### src/rtl/scan_pattern_decoder.sv
// Decodes a two-wide bouncing LED scan bus: recovers head position and direction,
// and flags any frame that is not the legal successor of the previous one.
module scan_pattern_decoder #(
   parameter int N_LED = 10,
   parameter int CNT_W = 8
) (
   input  logic             clk,
   input  logic             reset,
   input  logic             sample,
   input  logic [N_LED-1:0] led_in,
   output logic [3:0]       pos,
   output logic             dir,
   output logic             locked,
   output logic             err,
   output logic [CNT_W-1:0] err_count,
   output logic [CNT_W-1:0] bounce_count,
   output logic [1:0]       fsm_state
);

   typedef enum logic [1:0] {
      UNLOCKED = 2'd0,
      ACQUIRE  = 2'd1,
      LOCKED   = 2'd2
   } state_t;

   localparam logic [3:0] TOP = 4'(N_LED);

   state_t     state, state_next;
   logic [3:0] pos_next;
   logic       dir_next;
   logic       err_next;
   logic       bounce_next;
   logic       frame_legal;
   logic [3:0] frame_pos;
   logic [3:0] exp_pos;
   logic       exp_flip;

   // Physical bits of the head-p pattern: virtual v[p], v[p+1] with v[i+1] = led_in[i].
   function automatic logic [N_LED-1:0] head_mask(input int p);
      logic [N_LED+1:0] v;
      v       = '0;
      v[p]    = 1'b1;
      v[p+1]  = 1'b1;
      return v[N_LED:1];
   endfunction

   always_comb begin
      frame_legal = 1'b0;
      frame_pos   = '0;
      for (int p = 0; p <= N_LED; p++) begin
         if (led_in == head_mask(p)) begin
            frame_legal = 1'b1;
            frame_pos   = 4'(p);
         end
      end
   end

   always_comb begin
      exp_flip = 1'b0;
      exp_pos  = '0;
      if (!dir) begin
         if (pos == TOP) begin
            exp_pos  = TOP - 4'd1;
            exp_flip = 1'b1;
         end else begin
            exp_pos = pos + 4'd1;
         end
      end else begin
         if (pos == 4'd0) begin
            exp_pos  = 4'd1;
            exp_flip = 1'b1;
         end else begin
            exp_pos = pos - 4'd1;
         end
      end
   end

   // state register and registered outputs
   always_ff @(posedge clk) begin
      if (reset) begin
         state        <= UNLOCKED;
         pos          <= '0;
         dir          <= 1'b0;
         err          <= 1'b0;
         err_count    <= '0;
         bounce_count <= '0;
      end else begin
         state <= state_next;
         pos   <= pos_next;
         dir   <= dir_next;
         err   <= err_next;
         if (err_next && (err_count != '1))
            err_count <= err_count + CNT_W'(1);
         if (bounce_next && (bounce_count != '1))
            bounce_count <= bounce_count + CNT_W'(1);
      end
   end

   // next-state logic
   always_comb begin
      state_next  = state;
      pos_next    = pos;
      dir_next    = dir;
      err_next    = 1'b0;
      bounce_next = 1'b0;
      if (sample) begin
         case (state)
            UNLOCKED: begin
               if (frame_legal) begin
                  pos_next   = frame_pos;
                  state_next = ACQUIRE;
               end
            end
            ACQUIRE: begin
               if (!frame_legal) begin
                  state_next = UNLOCKED;
               end else if (frame_pos == pos + 4'd1) begin
                  dir_next   = 1'b0;
                  pos_next   = frame_pos;
                  state_next = LOCKED;
               end else if (frame_pos == pos - 4'd1) begin
                  dir_next   = 1'b1;
                  pos_next   = frame_pos;
                  state_next = LOCKED;
               end else begin
                  pos_next = frame_pos;
               end
            end
            LOCKED: begin
               if (frame_legal && (frame_pos == exp_pos)) begin
                  pos_next = exp_pos;
                  if (exp_flip) begin
                     dir_next    = ~dir;
                     bounce_next = 1'b1;
                  end
               end else if (!(frame_legal && (frame_pos == pos))) begin
                  // pos and dir keep their last good values for inspection
                  err_next   = 1'b1;
                  state_next = UNLOCKED;
               end
            end
            default: state_next = UNLOCKED;
         endcase
      end
   end

   // output logic
   always_comb begin
      locked    = (state == LOCKED);
      fsm_state = state;
   end

endmodule

### config.mk
export PLATFORM = ihp-sg13g2
export DESIGN_NAME = scan_pattern_decoder
export DESIGN_NICKNAME = d
export VERILOG_FILES = /design/src/rtl/scan_pattern_decoder.sv
export SDC_FILE = /design/constraint.sdc
export NUM_CORES = 1
export LEC_CHECK = 0
export BUFFER_PORTS_ARGS = -buffer_cell sg13g2_buf_2
export CAP_MARGIN = 10
export CORE_UTILIZATION = 53
export DETAILED_ROUTE_END_ITERATION = 7
export GPL_TIMING_DRIVEN = 1
export PLACE_DENSITY_LB_ADDON = 0.25
export SLEW_MARGIN = 20
export SYNTH_ARGS = -nofsm -noshare
export SYNTH_HDL_FRONTEND = slang
export SYNTH_SLANG_ARGS = --single-unit
### constraint.sdc
create_clock -name clk -period 1.6 [get_ports clk]
set_input_delay 0.08 -clock clk [delete_from_list [all_inputs] [get_ports clk]]
set_output_delay 0.08 -clock clk [all_outputs]
set_load 0.03 [all_outputs]
==> reports/qor.yml, run 1 <==
outcome:
  outcome: "finished with violations"
  violations: "setup timing"
die:
  initial_utilization_pct: 56.5
  die_y_um: 119
  die_width_um: 119
  io_pins: 38
  die_area_um2: 14200
  tap-cell-count: 0
  core_area_um2: 6670
  placement_rows: 21
synthesis:
  synth_warnings: 1
  netlist_area_um2: 3770
  synth_top_area_cell: "dfrbpq_1"
  synthFlopType: "dfrbpq_1"
  ys_types: 38
  yosysSeqAreaShare_pct: 31.2
  ys_ff_latch: 24
  synth_cells: 284
  synthTopCellsByArea: "dfrbpq_1, nor2_1, nand3_1"
  syn_area_per_cell_um2: 13.3
  synth_top_area_share_pct: 31.2
critical_path:
  worst_r2r_path_depth: 14
  cpPeakStageDelay_ns: 0.21
  cpMaxStageDelayCell: "dfrbpq_2"
  worstPathCellList: "nor2b_2 -> a221oi_1 -> buf_2 -> buf_1 -> o21ai_1 -> a21o_1 -> o21ai_1 -> buf_2 -> buf_1 -> a22oi_1 -> buf_2 -> buf_1 -> buf_1 -> and3_1"
  start_kind: "flop"
  r2r_start: "pos[1]"
  cp.required_ns: 1.67
  startpoint: "pos[1]"
  endpoint_kind: "flop"
  cp-endpoint: "err"
  reg2reg_to: "err"
  cp_common_cell: "buf_1"
  arrival_ns: 1.75
  rrSetupSlack_ns: -0.07
  path_class: "flop to flop"
  cp_max_fo: 5
clock_tree:
  cts_buffer_depth: 2
  hold_buffers: 0
  clk_pin_slew_ns: 0.05
  cts_sinks: 24
  cts_tree: "done"
  htreeDepth: 2
  cts-root-buf: "buf_4"
  clk_latency_ns: 0.19
  cts_buffers: 5
finish:
  seqCellArea_um2: 1180
  final_nets: 435
  final_common_cell: "buf_1"
  diodes: 0
  layout_common_cells: "buf_1, buf_2, nor2_1"
  area_growth_pct: 31.6
  nFillCells: 353
  layout.cells.non_filler: 423
  design_area_um2: 4960
  multiInputGateArea_um2: 2410
  drive_above_1_share_pct: 19.1
grt:
  grt_pass1_vias: 2429
  grt_remaining_overflow: 0
  antenna_found_initial: 0
  grt_max_degree: 9
  grt_usage_pct: 8.46
  grt_pass1_wl_mm: 14.2
timing:
  tightest_slew_ns: 0.267
  min_period_over_period_pct: 105
  grt_setup_unrepaired: "true"
  drv_fanout: 0
  whs_ns: 0.138
  fin_ws_ns: -0.0739
  fin_skew_ns: 0.00472
  slew_viol_final: 0
  setup_viol: 14
  timing.fmax_ghz: 0.597
  relSlewSlack_pct: 89.3
  hold_viol: 0
  fin_crit_ns: 1.67
route:
  drc: 0
  ant_nets: 0
  firstDrtPassIters: 5
  routedWlPerCell_um: 19.9
  drt-total-wl_mm: 8.43
  vias: 2461
  via_per_inst: 5.82
  drtIter0Drc: 203
power:
  power.density_nw_per_um2: 232
  fin_total_pwr_mw: 1.15
  p_leak_nw: 126
  vdd_ir_drop_max_uv: 3860
placement:
  dp.final_hpwl_mm: 6.64
  place.gp.congestion: 0.475
  place_area_um2: 4690
  portBuffers: 37
  pre_cts_slack_ns: -0.0827
  dp.cells: 401
min_path:
  hold_start: "reset"
  hold_class: "input port to flop"
job:
  drv_cap: 0
==> layer usage <==
metal / wire length [µm] / global-route usage (%)
Metal3: 3630 / 13.1
Metal2: 4360 / 21.8
Metal4: 436 / 0
Metal5: 0 / 0
==> area by class of cell <==
cell class / count / area share [%]
clock buffer: 8 / 1.90
inverter: 20 / 2.27
multi-input combinational: 231 / 48.7
sequential: 24 / 23.9
tie: 24 / 3.51
timing repair buffer: 116 / 19.8
==> registers in the layout (all words and copies together) (netlist names) <==
name / flops
bounce_count: 8
err: 1
dir: 1
err_count: 8
fsm_state: 2
pos: 4
==> cell families after synthesis <==
kind of cell	after synthesis	share of synthesized area, %
compound gates	61	17.1
flops	24	31.2
simple gates	151	37.8
mux	10	4.91
xor+xnor	9	3.47
buf+inv	28	5.30
other cells	1	0.193
==> power breakdown <==
part	total, mW	internal [mW]	switching, mW
Sequential	0.809	0.809	0.0000381
Combinational	0.0748	0.0283	0.0464
Clock	0.264	0.136	0.128
==> worst min-delay path by stage <==
stage / to / slack (ns) / depth (start not counted)
2_1_floorplan: bounce_count[3] / 0.20 / 2
3_3_place_gp: bounce_count[3] / 0.31 / 2
3_5_place_dp: err_count[7] / 0.32 / 2
4_1_cts: bounce_count[6] / 0.14 / 3
5_1_grt: bounce_count[6] / 0.14 / 3
6_report: bounce_count[6] / 0.14 / 3
==> synth_stat cells, types with 2 or more instances <==
cell      count
nor2b_1       8
nor2_1       34
buf_1         2
buf_2         4
o21ai_1      19
mux2_1        8
mux2_2        2
a22oi_1       5
nor4_1        4
nand4_1       6
xor2_1        3
dfrbpq_1     24
a221oi_1      9
xnor2_1       6
nand3_1      22
or3_1         2
nor3_1        9
or2_2         2
and2_1       16
nor4_2        2
and3_1        5
a21oi_1      19
and4_1        6
nand2b_1      5
or2_1         5
inv_1        19
nand3b_1      6
a21o_1        8
nand2_1      15
==> worst max-delay path: cells and delay by family (launching register included) <==
kind	cells	cell delay [ns]
AO/OA/AOI/OAI	5	0.47
buffers and inverters	7	0.65
flip-flops	1	0.21
AND/OR/NAND/NOR	2	0.25
==> per-stage QoR <==
stage / TNS (ns) / utilization (%)
4_1_cts: -0.173 / 72.7
5_1_grt: -3.25 / 74.4
6_report: -0.497 / 74.4
3_3_place_gp: -0.202 / 70.4
3_5_place_dp: -0.943 / 70.4
2_1_floorplan: 0 / -
==> timing repair <==
item | 4_1_cts | 5_1_grt
endpoints found under the setup margin | 19 | 23
gates resized for setup | 5 | 10
setup buffers | 6 | 8
pin swaps | 10 | 24
(Power assumes the default switching activity.)
==> inputs of run 2 (changes only) <==
- ABC_AREA: not set -> 1
- CORE_UTILIZATION: 53 -> 52
==> run 2 against run 1 <==
The run still ends with setup timing unresolved. Hold slack worse by 0.12 ns. Clock power fell by 8.0%. Register-to-register slack is essentially flat. Cell area down 6.1%. Count of clock-buffer cells in the layout down 3. Critical path depth unchanged. Utilization is 4.1 points lower. Largest power group unchanged.
==> reports/qor.yml, run 2 <==
grt:
  grtUsagemetal3_pct: 11.7  # was 13.1%
  grtUsagemetal2_pct: 17.6  # was 21.8%
  grt_pass1_vias: 2146  # was 2,429
  antenna_found_initial: 0  # unchanged
  grt_remaining_overflow: 0  # unchanged
  grt_usage_pct: 7.22  # was 8.46%
  top_usage_layer: "Metal2"  # unchanged
  use_metal4_pct: 0.302  # was 0%
  grt_pass1_wl_mm: 11.9  # was 14.2 mm
  grt_max_degree: 9  # unchanged
die:
  die_width_um: 119  # about the same
  io_pins: 38  # unchanged
  die_area_um2: 14200  # about the same
  initial_utilization_pct: 55.3  # was 56.5%
  core_area_um2: 6630  # was 6670 µm²
  tap-cell-count: 0  # unchanged
  placement_rows: 21  # unchanged
  die_y_um: 119  # about the same
synthesis:
  ys_types: 28  # was 38
  yosysMostFrequentCell: "nand2_1"  # was nor2_1
  netlist_area_um2: 3670  # was 3770 µm²
  synthTopCellsByArea: "dfrbpq_1, nand2_1, nor2_1"  # was dfrbpq_1, nor2_1, nand3_1
  synth_top_area_cell: "dfrbpq_1"  # unchanged
  synth_top_area_share_pct: 32.1  # was 31.2%
  synthFlopType: "dfrbpq_1"  # unchanged
  synth_cells: 318  # was 284
  syn_area_per_cell_um2: 11.5  # was 13.3 µm²
  synth_top_cells_by_count: "nand2_1, nor2_1, inv_1"  # was nor2_1, dfrbpq_1, nand3_1
  ys_ff_latch: 24  # unchanged
  synth_warnings: 1  # unchanged
  yosysSeqAreaShare_pct: 32.1  # was 31.2%
timing:
  hold_viol: 0  # unchanged
  fin_crit_ns: 1.66  # was 1.67 ns
  relSlewSlack_pct: 90.5  # was 89.3%
  fin_ws_ns: -0.0641  # was -0.0739 ns
  tns_ns: -0.233  # was -0.497 ns
  drv_fanout: 0  # unchanged
  setup_viol: 8  # was 14
  fin_skew_ns: 0.00443  # was 0.00472 ns
  tightest_slew_ns: 0.237  # was 0.267 ns
  grt_setup_unrepaired: "true"  # unchanged
  slew_viol_final: 0  # unchanged
  timing.fmax_ghz: 0.601  # was 0.597 GHz
  min_period_over_period_pct: 104  # was 105%
critical_path:
  cp_max_fo: 7  # was 5
  path_class: "flop to flop"  # unchanged
  start_kind: "flop"  # unchanged
  endpoint_kind: "flop"  # unchanged
  cp.required_ns: 1.68  # was 1.67 ns
  arrival_ns: 1.74  # was 1.75 ns
clock_tree:
  clk_latency_ns: 0.20  # was 0.19 ns
  cts_sinks: 24  # unchanged
  cts_buffer_depth: 2  # unchanged
  cts-root-buf: "buf_4"  # unchanged
  hold_buffers: 0  # unchanged
  clk_pin_slew_ns: 0.04  # was 0.05 ns
  cts_buffers: 5  # unchanged
  htreeDepth: 2  # unchanged
  cts_tree: "done"  # unchanged
placement:
  portBuffers: 37  # unchanged
  dp.final_hpwl_mm: 5.94  # was 6.64 mm
  place.gp.congestion: 0.482  # was 0.475
  pre_cts_slack_ns: -0.0704  # was -0.0827 ns
route:
  routedWlPerCell_um: 18.8  # was 19.9 µm
  firstDrtPassIters: 4  # was 5
  drc: 0  # unchanged
  drt-total-wl_mm: 7.82  # was 8.43 mm
  via_per_inst: 5.44  # was 5.82
  vias: 2265  # was 2,461
  drtIter0Drc: 139  # was 203
  ant_nets: 0  # unchanged
finish:
  diodes: 0  # unchanged
  multiInputGateArea_um2: 2390  # was 2410 µm²
  nFillCells: 352  # was 353
  drive_above_1_share_pct: 26.0  # was 19.1%
  final_nets: 431  # was 435
  seqCellArea_um2: 1180  # about the same
  area_growth_pct: 27.1  # was 31.6%
  final_common_cell: "nand2_1"  # was buf_1
  reg_top3: "bounce_count x8, err_count x8, pos x4"  # unchanged
  layout_common_cells: "nand2_1, buf_2, nor2_1"  # was buf_1, buf_2, nor2_1
power:
  power.density_nw_per_um2: 266  # was 232 nW/µm²
  vdd_ir_drop_max_uv: 3040  # was 3860 µV
  p_leak_nw: 143  # was 126 nW
min_path:
  hold_class: "input port to flop"  # unchanged
job:
  drv_cap: 0  # unchanged
outcome:
  violations: "setup timing"  # unchanged
  outcome: "finished with violations"  # unchanged
run 2: critical path, stage by stage, from the launching register on:
cell and delay [ns]:
dfrbpq_2 0.23, nand3_1 0.15, xnor2_1 0.16, nand2_1 0.10
nand2_2 0.05, xnor2_1 0.11, nand2_1 0.10, nor2_2 0.08
nand2_2 0.06, buf_2 0.08, a21oi_2 0.11, nand2_2 0.13
buf_2 0.11, nand2_2 0.04, a21oi_2 0.05
run 2: area by class of cell:
cell class              count  area share [%]
clock buffers               5            1.56
multi-input cells         256            51.2
repair buffers             75            14.0
tie cells                  24            3.74
flip-flops and latches     24            25.4
inverters                  32            4.13
run 2: stage by stage:
stage	hold slack (ns)	area [µm²]	std cells	utilization (%)	total power [mW]
floorplan	0.239	3840	341	-	0.941
global placement	0.223	4270	392	64.4	0.987
detailed placement	0.223	4270	392	64.4	0.989
CTS	0.0170	4350	397	65.6	1.23
global route	0.0136	4660	416	70.3	1.29
finish	0.0174	4660	416	70.3	1.24
run 2: what timing repair did:
action | CTS | global route
setup endpoints to repair | 9 | 22
hold endpoints to repair | 0 | 0
pin swaps | 0 | 16
setup buffers | 0 | 19
gates resized for setup | 3 | 40
run 2: report_power, final:
part	internal [mW]	total, mW	switching (mW)
Sequential	0.823	0.832	0.00909
Combinational	0.0598	0.163	0.104
Clock	0.115	0.243	0.127
run 2: logic make-up after synthesis:
logic type      count (synthesis)  share of synthesized area, %
buf+inv                        37                          6.29
compound gates                 38                          9.65
simple gates                  203                          45.7
flops                          24                          32.1
xor+xnor                       14                          5.54
other cells                     1                         0.198
mux                             1                         0.545
run 2: final timing paths:
path | from | to | slack (ns) | cells after the start
max | pos[1] | pos[3] | -0.06 | 14
min | reset | bounce_count[5] | 0.02 | 2
max reg2reg | pos[1] | pos[3] | -0.06 | 14
min reg2reg | err_count[2] | err_count[2] | 0.31 | 2
run 2: per-layer routing:
layer | part of all wire, % | wire, µm
Metal2 | 53 | 4160
Metal4 | 4.5 | 352
Metal5 | 0 | 0
Metal3 | 42 | 3310
==> inputs of run 3 (changes only) <==
- CORE_ASPECT_RATIO: not set -> 0.8
==> run 3 against run 2 <==
The run still ends with setup timing unresolved. Utilization grew 0.76 points. Maximum frequency shrank 3.8%. Largest power group unchanged. Clock skew grew 0.0021 ns. Combinational power grew 4%.
==> reports/qor.yml, run 3 (synthesis gave the netlist of run 2 again) <==
finish:
  area_growth_pct: 30.2  # was 27.1%
  reg_top3: "bounce_count x8, err_count x8, pos x4"  # unchanged
  drive_above_1_share_pct: 24.8  # was 26.0%
  layout_common_cells: "nand2_1, buf_1, buf_2"  # was nand2_1, buf_2, nor2_1
  seqCellArea_um2: 1180  # unchanged
  diodes: 0  # unchanged
  nFillCells: 371  # was 352
  layout.cells.non_filler: 431  # was 416
  multiInputGateArea_um2: 2360  # was 2390 µm²
  final_common_cell: "nand2_1"  # unchanged
  final_nets: 446  # was 431
  design_area_um2: 4770  # was 4660 µm²
clock_tree:
  cts_buffer_depth: 2  # unchanged
  clk_latency_ns: 0.19  # was 0.20 ns
  cts_sinks: 24  # unchanged
  cts_buffers: 5  # unchanged
  cts-root-buf: "buf_4"  # unchanged
  htreeDepth: 2  # unchanged
  clk_pin_slew_ns: 0.05  # was 0.04 ns
  cts_tree: "done"  # unchanged
critical_path:
  cp_max_fo: 6  # was 7
  crit_family: "simple AND/OR/NAND/NOR gates"  # unchanged
  endpoint_kind: "flop"  # unchanged
  cpMaxStageDelayCell: "dfrbpq_2"  # unchanged
  startpoint: "pos[2]"  # was pos[1]
  arrival_ns: 1.81  # was 1.74 ns
  cp.required_ns: 1.68  # about the same
  path_class: "flop to flop"  # unchanged
  cp_common_cell: "nand2_2"  # unchanged
  worstPathCellList: "buf_8 -> nor3_2 -> nand2_1 -> nand2_2 -> nand2_2 -> nand2_2 -> nand3_1 -> a21oi_2 -> nand2_2 -> buf_8 -> a21oi_2 -> nand2_2 -> buf_2 -> a21oi_2 -> nor2_1"  # was nand3_1 -> xnor2_1 -> nand2_1 -> nand2_2 -> xnor2_1 -> nand2_1 -> nor2_2 -> nand2_2 -> buf_2 -> a21oi_2 -> nand2_2 -> buf_2 -> nand2_2 -> a21oi_2
  cp_num_buf_inv: 3  # was 2
  start_kind: "flop"  # unchanged
  cpPeakStageDelay_ns: 0.22  # was 0.23 ns
  r2r_start: "pos[2]"  # was pos[1]
die:
  die_width_um: 129  # was 119 µm
  placement_rows: 19  # was 21
  tap-cell-count: 0  # unchanged
  io_pins: 38  # unchanged
  die_area_um2: 14200  # about the same
  initial_utilization_pct: 54.5  # was 55.3%
  die_y_um: 110  # was 119 µm
  core_area_um2: 6720  # was 6630 µm²
route:
  routedWlPerCell_um: 19.1  # was 18.8 µm
  firstDrtPassIters: 4  # unchanged
  drt-total-wl_mm: 8.24  # was 7.82 mm
  drc: 0  # unchanged
  vias: 2284  # was 2,265
  ant_nets: 0  # unchanged
  drtIter0Drc: 168  # was 139
  via_per_inst: 5.30  # was 5.44
timing:
  fin_ws_ns: -0.130  # was -0.0641 ns
  setup_viol: 18  # was 8
  fin_skew_ns: 0.00657  # was 0.00443 ns
  tightest_slew_ns: 0.249  # was 0.237 ns
  fin_crit_ns: 1.73  # was 1.66 ns
  timing.fmax_ghz: 0.578  # was 0.601 GHz
  drv_fanout: 0  # unchanged
  relSlewSlack_pct: 90.1  # was 90.5%
  hold_viol: 0  # unchanged
  min_period_over_period_pct: 108  # was 104%
  slew_viol_final: 0  # unchanged
  grt_setup_unrepaired: "true"  # unchanged
  tns_ns: -1.24  # was -0.233 ns
power:
  fin_total_pwr_mw: 1.24  # about the same
  switchingPower_mw: 0.244  # was 0.240 mW
  power.density_nw_per_um2: 261  # was 266 nW/µm²
  p_int_mw: 1.00  # was 0.998 mW
  switching_share_pct: 19.6  # was 19.4%
  p_comb_share_pct: 13.6  # was 13.2%
  p_leak_nw: 140  # was 143 nW
  power_frac_clock_pct: 19.6  # about the same
  pwr-share-seq_pct: 66.7  # was 67.2%
  vdd_ir_drop_max_uv: 1690  # was 3040 µV
placement:
  dp.final_hpwl_mm: 6.38  # was 5.94 mm
  place.gp.congestion: 0.479  # was 0.482
  portBuffers: 37  # unchanged
  dp.cells: 407  # was 392
  place_area_um2: 4390  # was 4270 µm²
job:
  drv_cap: 0  # unchanged
outcome:
  outcome: "finished with violations"  # unchanged
  violations: "setup timing"  # unchanged
grt:
  grt_remaining_overflow: 0  # unchanged
  grt_pass1_vias: 2220  # was 2,146
  antenna_found_initial: 0  # unchanged
  grt_pass1_wl_mm: 12.7  # was 11.9 mm
  grt_max_degree: 9  # unchanged
  grt_usage_pct: 7.62  # was 7.22%
min_path:
  hold_start: "reset"  # unchanged
  hold_class: "input port to flop"  # unchanged
-- run 3: changes by cell type in the layout (fill, tap and decap cells not counted), sizes merged --
| cell | before | now |
|---|---|---|
| buf | 80 | 95 |
-- run 3: cell type report --
class / instances / area share, %
sequential: 24 / 24.7
tie: 24 / 3.65
multi-input combinational: 256 / 49.4
clock buffer: 5 / 1.52
timing repair buffer: 90 / 16.8
inverter: 32 / 3.91
-- run 3: power groups by stage --
stage / Clock [mW] / Combinational [mW] / Sequential [mW]
after floorplan: 0 / 0.0938 / 0.847
after global placement: 0 / 0.153 / 0.840
after detailed placement: 0 / 0.156 / 0.841
after CTS: 0.250 / 0.158 / 0.830
after global routing: 0.271 / 0.187 / 0.831
final: 0.244 / 0.170 / 0.831
-- run 3: repair_timing --
item / in CTS / in global routing
gates resized for setup: 3 / 38
setup buffers: 3 / 16
gates cloned: 0 / 0
setup endpoints to repair: 4 / 22
pin swaps: 2 / 14
hold buffers: 0 / 0
-- run 3: metrics by stage --
step	setup slack (ns)	hold WS [ns]	utilization [%]
2_1_floorplan	0.0381	0.239	-
3_3_place_gp	-0.0172	0.284	65.3
3_5_place_dp	-0.0655	0.288	65.3
4_1_cts	0.00384	0.191	66.8
5_1_grt	-0.227	0.217	71.0
6_report	-0.130	0.193	71.0
-- run 3: worst paths after layout --
kind,end,slack [ns],cells past startpoint
hold / removal,fsm_state[0],0.19,4
hold reg to reg,err_count[3],0.30,2
setup / recovery,pos[2],-0.13,15
setup reg to reg,pos[2],-0.13,15
-- run 3: worst register-to-register path, stage by stage, from the launching register on --
cell and delay, ns:
dfrbpq_2 0.22, buf_8 0.09, nor3_2 0.16, nand2_1 0.10, nand2_2 0.05, nand2_2 0.05, nand2_2 0.06, nand3_1 0.16
a21oi_2 0.11, nand2_2 0.08, buf_8 0.09, a21oi_2 0.10, nand2_2 0.14, buf_2 0.12, a21oi_2 0.07, nor2_1 0.03
-- run 3: metal layers --
layer   routed length, µm  track usage [%]  vias up
Metal1                  -                -     1233
Metal2               4410             18.4      989
Metal3               3520             12.5       62
Metal4                316           0.0971        0
Metal5                  0                0        -
